<file path="config.mk">
export PLATFORM = ihp-sg13g2
export DESIGN_NAME = pass_scheduler
export DESIGN_NICKNAME = d
export VERILOG_FILES = /design/src/rtl/pass_sched_pkg.sv /design/src/rtl/pass_scheduler_id_table_loader.sv /design/src/rtl/pass_scheduler.sv
export SDC_FILE = /design/constraint.sdc
export NUM_CORES = 1
export LEC_CHECK = 0
export BUFFER_PORTS_ARGS = -buffer_cell sg13g2_buf_4
export CELL_PAD_IN_SITES_DETAIL_PLACEMENT = 0
export CELL_PAD_IN_SITES_GLOBAL_PLACEMENT = 1
export CORE_ASPECT_RATIO = 0.75
export CORE_MARGIN = 20
export CORE_UTILIZATION = 39
export DETAILED_ROUTE_END_ITERATION = 10
export PLACE_DENSITY = 0.75
export SYNTH_ARGS = -nofsm -noshare
export SYNTH_HDL_FRONTEND = slang
export SYNTH_SLANG_ARGS = --single-unit
</file>
<file path="constraint.sdc">
create_clock -name clk -period 2.25 [get_ports clk]
set_input_delay 0.225 -clock clk [delete_from_list [all_inputs] [get_ports clk]]
set_output_delay 0.225 -clock clk [all_outputs]
set_load 0.05 [all_outputs]
</file>
<file path="src/rtl/pass_sched_pkg.sv">
// Shared constants and encodings for the layer-level pass scheduler.
// ID table geometry follows the PE array size.
package pass_sched_pkg;

    localparam int NUMS_PE_ROW    = 6;
    localparam int NUMS_PE_COL    = 8;
    localparam int ID_XID_ENTRIES = NUMS_PE_ROW * NUMS_PE_COL;
    localparam int ID_YID_ENTRIES = NUMS_PE_ROW;
    localparam int ID_TABLE_DEPTH = 4 * (ID_XID_ENTRIES + ID_YID_ENTRIES);

    typedef enum logic [2:0] {
        ST_IDLE       = 3'd0,
        ST_LOAD_ID    = 3'd1,
        ST_LOAD_DRAIN = 3'd2,
        ST_SETUP      = 3'd3,
        ST_RUN        = 3'd4,
        ST_RELEASE    = 3'd5,
        ST_ADVANCE    = 3'd6,
        ST_FINISH     = 3'd7
    } sched_state_e;

    typedef enum logic [2:0] {
        WSEL_IFMAP_X  = 3'd0,
        WSEL_FILTER_X = 3'd1,
        WSEL_IPSUM_X  = 3'd2,
        WSEL_OPSUM_X  = 3'd3,
        WSEL_IFMAP_Y  = 3'd4,
        WSEL_FILTER_Y = 3'd5,
        WSEL_IPSUM_Y  = 3'd6,
        WSEL_OPSUM_Y  = 3'd7
    } id_wsel_e;

endpackage

</file>
<file path="src/rtl/pass_scheduler_id_table_loader.sv">
// Streams the flat ID memory (XID tables then YID tables) into the pass
// controller's ID write port, one entry per cycle, writes trailing reads by one cycle.
module id_table_loader
    import pass_sched_pkg::*;
#(
    parameter int XID_BITS = 8,
    parameter int YID_BITS = 8
) (
    input  logic                clk,
    input  logic                rst_n,
    input  logic                start,
    output logic                done,
    output logic                id_rd_en,
    output logic [7:0]          id_rd_addr,
    input  logic [XID_BITS-1:0] id_rd_data,
    output logic                ctrl_ID_wen,
    output logic [2:0]          ctrl_ID_wsel,
    output logic [5:0]          ctrl_ID_widx,
    output logic [XID_BITS-1:0] ctrl_ID_wdata
);

    localparam logic [7:0] LAST_ADDR  = 8'(ID_TABLE_DEPTH - 1);
    localparam logic [5:0] X_LAST_IDX = 6'(ID_XID_ENTRIES - 1);
    localparam logic [5:0] Y_LAST_IDX = 6'(ID_YID_ENTRIES - 1);
    localparam logic [XID_BITS-1:0] Y_MASK = XID_BITS'((64'd1 << YID_BITS) - 64'd1);

    logic                rd_en_q;
    logic [7:0]          rd_addr_q;
    logic [2:0]          rd_sel_q;
    logic [5:0]          rd_idx_q;
    logic                wen_q;
    logic [2:0]          wsel_q;
    logic [5:0]          widx_q;
    logic [5:0]          idx_last_s;
    logic                last_rd_s;
    logic [XID_BITS-1:0] wdata_s;

    assign last_rd_s = rd_en_q && (rd_addr_q == LAST_ADDR);

    // Selects the final index of the table being read; YID tables are shorter.
    always_comb begin
        if (rd_sel_q[2]) begin
            idx_last_s = Y_LAST_IDX;
        end else begin
            idx_last_s = X_LAST_IDX;
        end
    end

    // Read side: flat address and its (sel, idx) split advance together, no division needed.
    always_ff @(posedge clk or negedge rst_n) begin
        if (!rst_n) begin
            rd_en_q   <= 1'b0;
            rd_addr_q <= 8'd0;
            rd_sel_q  <= 3'd0;
            rd_idx_q  <= 6'd0;
        end else if (start) begin
            rd_en_q   <= 1'b1;
            rd_addr_q <= 8'd0;
            rd_sel_q  <= 3'd0;
            rd_idx_q  <= 6'd0;
        end else if (last_rd_s) begin
            rd_en_q   <= 1'b0;
            rd_addr_q <= 8'd0;
            rd_sel_q  <= 3'd0;
            rd_idx_q  <= 6'd0;
        end else if (rd_en_q) begin
            rd_addr_q <= rd_addr_q + 8'd1;
            if (rd_idx_q == idx_last_s) begin
                rd_idx_q <= 6'd0;
                rd_sel_q <= rd_sel_q + 3'd1;
            end else begin
                rd_idx_q <= rd_idx_q + 6'd1;
            end
        end else begin
            rd_en_q <= 1'b0;
        end
    end

    // Write side: the table coordinates of each read are replayed one cycle later.
    always_ff @(posedge clk or negedge rst_n) begin
        if (!rst_n) begin
            wen_q  <= 1'b0;
            wsel_q <= 3'd0;
            widx_q <= 6'd0;
        end else if (rd_en_q) begin
            wen_q  <= 1'b1;
            wsel_q <= rd_sel_q;
            widx_q <= rd_idx_q;
        end else begin
            wen_q  <= 1'b0;
            wsel_q <= 3'd0;
            widx_q <= 6'd0;
        end
    end

    // Read data lands in the same cycle as its write strobe; YID entries keep only YID_BITS.
    always_comb begin
        if (!wen_q) begin
            wdata_s = '0;
        end else if (wsel_q[2]) begin
            wdata_s = id_rd_data & Y_MASK;
        end else begin
            wdata_s = id_rd_data;
        end
    end

    assign done          = last_rd_s;
    assign id_rd_en      = rd_en_q;
    assign id_rd_addr    = rd_addr_q;
    assign ctrl_ID_wen   = wen_q;
    assign ctrl_ID_wsel  = wsel_q;
    assign ctrl_ID_widx  = widx_q;
    assign ctrl_ID_wdata = wdata_s;

endmodule

</file>
<file path="src/rtl/pass_scheduler.sv">
// Layer-level scheduler: loads PE ID tables, then sequences M x C passes of the
// pass controller with adder-only base address generation.
module pass_scheduler
    import pass_sched_pkg::*;
#(
    parameter int XID_BITS = 8,
    parameter int YID_BITS = 8
) (
    input  logic                clk,
    input  logic                rst_n,
    input  logic                cmd_valid,
    output logic                cmd_ready,
    input  logic [31:0]         cmd_op_config,
    input  logic [31:0]         cmd_mapping_param,
    input  logic [31:0]         cmd_shape_param1,
    input  logic [31:0]         cmd_shape_param2,
    input  logic [31:0]         cmd_filter_region,
    input  logic [31:0]         cmd_ifmap_region,
    input  logic [31:0]         cmd_bias_region,
    input  logic [31:0]         cmd_opsum_region,
    input  logic [31:0]         cmd_filter_stride,
    input  logic [31:0]         cmd_ifmap_stride,
    input  logic [31:0]         cmd_bias_stride,
    input  logic [31:0]         cmd_opsum_stride,
    input  logic [7:0]          cmd_m_groups,
    input  logic [7:0]          cmd_c_groups,
    output logic                id_rd_en,
    output logic [7:0]          id_rd_addr,
    input  logic [XID_BITS-1:0] id_rd_data,
    output logic                ctrl_ID_wen,
    output logic [2:0]          ctrl_ID_wsel,
    output logic [5:0]          ctrl_ID_widx,
    output logic [XID_BITS-1:0] ctrl_ID_wdata,
    output logic [31:0]         op_config,
    output logic [31:0]         mapping_param,
    output logic [31:0]         shape_param1,
    output logic [31:0]         shape_param2,
    output logic [31:0]         filter_baseaddr,
    output logic [31:0]         ifmap_baseaddr,
    output logic [31:0]         bias_baseaddr,
    output logic [31:0]         opsum_baseaddr,
    output logic                bias_ipsum_sel,
    input  logic                pass_done,
    output logic                busy,
    output logic                layer_done
);

    sched_state_e state_q;
    logic        cmd_ready_q;
    logic [31:0] op_cfg_q, mapping_q, shape1_q, shape2_q;
    logic [31:0] ifmap_region_q;
    logic [31:0] filter_stride_q, ifmap_stride_q, bias_stride_q, opsum_stride_q;
    logic [7:0]  m_groups_q, c_groups_q, m_idx_q, c_idx_q;
    logic [31:0] filter_ptr_q, ifmap_ptr_q, bias_ptr_q, opsum_ptr_q;
    logic        accept_s, load_start_s, load_done_s, last_c_s, last_pass_s;

    assign accept_s     = (state_q == ST_IDLE) && cmd_ready_q && cmd_valid;
    assign load_start_s = accept_s && (cmd_m_groups != 8'd0) && (cmd_c_groups != 8'd0);
    assign last_c_s     = (c_idx_q == c_groups_q - 8'd1);
    assign last_pass_s  = last_c_s && (m_idx_q == m_groups_q - 8'd1);

    id_table_loader #(
        .XID_BITS (XID_BITS),
        .YID_BITS (YID_BITS)
    ) u_loader (
        .clk           (clk),
        .rst_n         (rst_n),
        .start         (load_start_s),
        .done          (load_done_s),
        .id_rd_en      (id_rd_en),
        .id_rd_addr    (id_rd_addr),
        .id_rd_data    (id_rd_data),
        .ctrl_ID_wen   (ctrl_ID_wen),
        .ctrl_ID_wsel  (ctrl_ID_wsel),
        .ctrl_ID_widx  (ctrl_ID_widx),
        .ctrl_ID_wdata (ctrl_ID_wdata)
    );

    // Layer FSM: command latch, pass sequencing and pointer advance (m outer, c inner).
    always_ff @(posedge clk or negedge rst_n) begin
        if (!rst_n) begin
            state_q         <= ST_IDLE;
            cmd_ready_q     <= 1'b0;
            op_cfg_q        <= 32'd0;
            mapping_q       <= 32'd0;
            shape1_q        <= 32'd0;
            shape2_q        <= 32'd0;
            ifmap_region_q  <= 32'd0;
            filter_stride_q <= 32'd0;
            ifmap_stride_q  <= 32'd0;
            bias_stride_q   <= 32'd0;
            opsum_stride_q  <= 32'd0;
            m_groups_q      <= 8'd0;
            c_groups_q      <= 8'd0;
            m_idx_q         <= 8'd0;
            c_idx_q         <= 8'd0;
            filter_ptr_q    <= 32'd0;
            ifmap_ptr_q     <= 32'd0;
            bias_ptr_q      <= 32'd0;
            opsum_ptr_q     <= 32'd0;
        end else begin
            case (state_q)
                ST_IDLE: begin
                    cmd_ready_q <= 1'b1;
                    if (accept_s) begin
                        cmd_ready_q     <= 1'b0;
                        op_cfg_q        <= cmd_op_config;
                        mapping_q       <= cmd_mapping_param;
                        shape1_q        <= cmd_shape_param1;
                        shape2_q        <= cmd_shape_param2;
                        ifmap_region_q  <= cmd_ifmap_region;
                        filter_stride_q <= cmd_filter_stride;
                        ifmap_stride_q  <= cmd_ifmap_stride;
                        bias_stride_q   <= cmd_bias_stride;
                        opsum_stride_q  <= cmd_opsum_stride;
                        m_groups_q      <= cmd_m_groups;
                        c_groups_q      <= cmd_c_groups;
                        m_idx_q         <= 8'd0;
                        c_idx_q         <= 8'd0;
                        filter_ptr_q    <= cmd_filter_region;
                        ifmap_ptr_q     <= cmd_ifmap_region;
                        bias_ptr_q      <= cmd_bias_region;
                        opsum_ptr_q     <= cmd_opsum_region;
                        state_q         <= load_start_s ? ST_LOAD_ID : ST_FINISH;
                    end
                end
                ST_LOAD_ID: begin
                    if (load_done_s) begin
                        state_q <= ST_LOAD_DRAIN;
                    end
                end
                ST_LOAD_DRAIN: state_q <= ST_SETUP;
                ST_SETUP:      state_q <= ST_RUN;
                ST_RUN: begin
                    if (pass_done) begin
                        state_q <= ST_RELEASE;
                    end
                end
                ST_RELEASE: begin
                    if (!pass_done) begin
                        state_q <= last_pass_s ? ST_FINISH : ST_ADVANCE;
                    end
                end
                ST_ADVANCE: begin
                    filter_ptr_q <= filter_ptr_q + filter_stride_q;
                    if (!last_c_s) begin
                        c_idx_q     <= c_idx_q + 8'd1;
                        ifmap_ptr_q <= ifmap_ptr_q + ifmap_stride_q;
                    end else begin
                        c_idx_q     <= 8'd0;
                        ifmap_ptr_q <= ifmap_region_q;
                        m_idx_q     <= m_idx_q + 8'd1;
                        bias_ptr_q  <= bias_ptr_q + bias_stride_q;
                        opsum_ptr_q <= opsum_ptr_q + opsum_stride_q;
                    end
                    state_q <= ST_SETUP;
                end
                ST_FINISH: begin
                    cmd_ready_q <= 1'b1;
                    state_q     <= ST_IDLE;
                end
                default: begin
                    cmd_ready_q <= 1'b0;
                    state_q     <= ST_IDLE;
                end
            endcase
        end
    end

    // Bit 0 of the latched config is replaced by the pass start strobe.
    assign op_config       = (op_cfg_q & ~32'd1) | {31'd0, (state_q == ST_RUN)};
    assign cmd_ready       = cmd_ready_q;
    assign mapping_param   = mapping_q;
    assign shape_param1    = shape1_q;
    assign shape_param2    = shape2_q;
    assign filter_baseaddr = filter_ptr_q;
    assign ifmap_baseaddr  = ifmap_ptr_q;
    assign bias_baseaddr   = bias_ptr_q;
    assign opsum_baseaddr  = opsum_ptr_q;
    assign bias_ipsum_sel  = (state_q != ST_IDLE) && (c_idx_q == 8'd0);
    assign busy            = (state_q != ST_IDLE);
    assign layer_done      = (state_q == ST_FINISH);

endmodule
</file>
==> out/metrics.yaml <==
placement:
  place_ws_ps: -257.6
  hpwlAfterDp_um: 116500
  gp_congestion: 0.5267
  placed_cell_area_um2: 60870
  portBuffers: 697
worst_hold_path:
  hold_path_class: "input pin to flop"
  holdPathStages: 3
synthesis:
  syn_inst: 3054
  yosys_warnings: 1
  synth_comb_area_leader: "simple AND/OR/NAND/NOR gates"
  synth.yosys.seq_area_share: 0.4740
  syn-mean-instance-area_um2: 16.21
  synth_top_area_share: 0.4740
  synthMuxAreaShare: 0.1019
  synth_xor_xnor_area_share: 0.04633
  yosys.area_share.simple: 0.1518
  synth.ff_latch_count: 479
  synthDistinctLibCells: 35
  synth_most_common_cell: "dfrbpq_1"
  synth_commonest_cells: "dfrbpq_1, o21ai_1, buf_1"
  synth_compound_area_frac: 0.1501
  ys.flop_type: "dfrbpq_1"
  syn-num-nets: 3466
  synth_area_leaders: "dfrbpq_1, mux2_1, o21ai_1, buf_1, nor2_1"
  yosysTopAreaCell: "dfrbpq_1"
  synth_area_um2: 49510
clocking:
  cts_tree: "done"
  clock_path_buffers: 3
  htreeDepth: 4
  cts_made_buffers: 77
  cts_sinks: 479
  path_clk_slew_ps: 30
  cts-root-buf: "buf_16"
  clk_latency_ps: 340
power:
  total_leakage_power_nw: 4072
  p_per_area_nw_per_um2: 751.6
  combPwrFrac: 0.461
  switchingPower_mw: 18.32
  power_frac_clock: 0.157
  seqPwrFrac: 0.382
  power.internal_mw: 32.60
  finalPower_mw: 50.93
  ir_drop_v: 0.01425
  swShare: 0.3598
floorplan:
  die-height_um: 348.6
  coreArea_um2: 124300
  taps: 0
  dieArea_um2: 157300
  die_x_um: 451.4
  ioPinCount: 699
  start_util: 0.3985
  row_count: 80
sta:
  whs_ps: 64.81
  finalHoldViolCount: 0
  tns_ps: -2899
  drv_fanout: 1
  min_period_over_period: 1.141
  clock_skew_ps: 11.31
  fin_crit_ps: 2566
  rsz0062_at_grt: "true"
  drv_slew: 0
  setup_ws_ps: -316.2
  max_freq_mhz: 389.7
  setup_viol: 21
  worst_pin_slew_ps: 420.4
  slew_headroom: 0.8323
final_layout:
  design_area_um2: 67760
  antenna_cells: 0
  fin_nets: 4637
  area_growth_pct: 36.86
  drive_above_1_share: 0.2396
job:
  maxCapViolCount: 0
route:
  via_per_inst: 6.120
  drtIter0Drc: 1157
  totalWireLength_um: 144600
  drc: 0
  ant_nets: 0
  routedWlPerCell_um: 34.20
  dr.pass1.iters: 5
  vias: 25875
global_route:
  grt_pass1_vias: 26133
  track_usage: 0.1140
  grt_first_pass_wirelength_um: 204300
  globalRouteOverflowTotal: 0
  grt_max_degree: 17
  antenna_found_initial: 0
worst_setup_path:
  cp_cell_sequence: "a22oi_1 > o21ai_1 > buf_2 > buf_8 > a21oi_2 > o21ai_1 > buf_2 > buf_1 > buf_2 > nand2_2 > a221oi_1 > buf_2 > nor3_2 > o21ai_1 > buf_2 > a221oi_1 > nor3_1 > a21oi_2 > a21oi_2 > mux2_1 > a221oi_1"
  crit_path_end_kind: "flop"
  rr_worst_depth: 21
  path_common_cell: "buf_2"
  crit_type: "flop to flop"
  critPathMaxStageDelay_ps: 190
  critPathMaxFanout: 3
  arrival_ps: 2750
  cp-start-kind: "flop"
  required_ps: 2440
  cpMaxStageDelayCell: "dfrbpq_2"
outcome:
  status: "complete, but fails checks"
  violations: "fanout limit, setup timing"
## worst paths after layout
kind                                               startpoint                        endpoint  slack (ps)
worst max-delay path            opsum_stride_q[1]$_DFFE_PN0P_  opsum_baseaddr[15]$_DFFE_PN0P_        -320
worst min-delay path                      cmd_bias_stride[20]   bias_stride_q[20]$_DFFE_PN0P_          60
min in group asynchronous                               rst_n   bias_baseaddr[29]$_DFFE_PN0P_         320
max in group asynchronous                               rst_n  opsum_baseaddr[18]$_DFFE_PN0P_        1340
worst max register to register  opsum_stride_q[1]$_DFFE_PN0P_  opsum_baseaddr[15]$_DFFE_PN0P_        -320
worst min register to register         m_idx_q[0]$_DFFE_PN0P_          m_idx_q[0]$_DFFE_PN0P_         270
## layer usage
layer	wire length (µm)	global-route usage	share of wire	vias up
Metal1	-	-	-	13149
Metal2	79780	0.2831	0.55	12267
Metal3	60830	0.1792	0.42	457
Metal4	3983	0.004020	0.028	2
Metal5	0	0	0	-
## sequential cells by signal, indices dropped and copies added (netlist names), 31 cells and up
name and cells:
ifmap_region_q 32, bias_stride_q 32, filter_baseaddr 32, op_cfg_q 31, shape_param1 32, opsum_baseaddr 32
mapping_param 32, filter_stride_q 32, ifmap_baseaddr 32, opsum_stride_q 32, bias_baseaddr 32, ifmap_stride_q 32
shape_param2 32
## area by class of cell
class	count	area (µm²)
clock buffer	81	3674
timing repair buffer	1462	16900
multi-input combinational	2038	22730
sequential	479	23550
clock inverter	1	5.443
fill	6805	56490
inverter	167	909.0
## timing repair
| action | 4_1_cts | 5_1_grt |
|---|---|---|
| resized for setup | 35 | 93 |
| pin swaps | 75 | 130 |
| setup buffers | 123 | 70 |
| setup endpoints to repair | 26 | 63 |
| endpoints found under the hold margin | 17 | 72 |
| hold buffers | 17 | 72 |
## logic make-up after synthesis
logic type      Yosys count
xor+xnor                158
buf+inv                 537
simple gates            862
mux                     278
flops                   479
compound gates          740
## power by group through the flow
stage | logic (mW) | registers, mW | clock network, mW
finish | 23.5 | 19.5 | 7.98
global route | 25.3 | 19.9 | 8.40
CTS | 22.5 | 19.5 | 8.07
detailed placement | 21.6 | 19.5 | 0
global placement | 21.5 | 19.4 | 0
floorplan | 11.8 | 21.9 | 0
## through the flow
stage	util	std cells
2_1_floorplan	-	3054
3_3_place_gp	0.4899	3901
3_5_place_dp	0.4899	3901
4_1_cts	0.5303	4119
5_1_grt	0.5454	4228
6_report	0.5454	4228
## cells in the final DEF (no fill, tap or decap), types with 7 or more instances in the layout
cell and instances:
buf_4 704, buf_1 575, dfrbpq_1 435, o21ai_1 364, mux2_1 278, nor2_1 195
nand2_1 190, inv_1 168, a21oi_1 133, nand3_1 104, xnor2_1 92, dlygate4sd3_1 89
a22oi_1 88, buf_16 81, buf_2 80, xor2_1 66, and2_1 65, a221oi_1 61
a21o_1 59, nor3_1 49, dfrbpq_2 44, or2_1 36, a21oi_2 34, nand2b_1 34
and3_1 26, nor2b_1 23, nor4_1 22, or3_1 21, nor2_2 21, nand4_1 18
buf_8 14, nor4_2 12, nor3_2 11, nand3b_1 9, or4_1 8, and4_1 7
## critical path: cells and delay by family (launching register included)
| family | cells | cell delay (ps) |
|---|---|---|
| muxes | 1 | 180 |
| and+or+nand+nor | 3 | 280 |
| DFF | 1 | 190 |
| buffers and inverters | 7 | 690 |
| AOI/OAI and AO/OA | 10 | 1100 |
(Power assumes the default switching activity.)
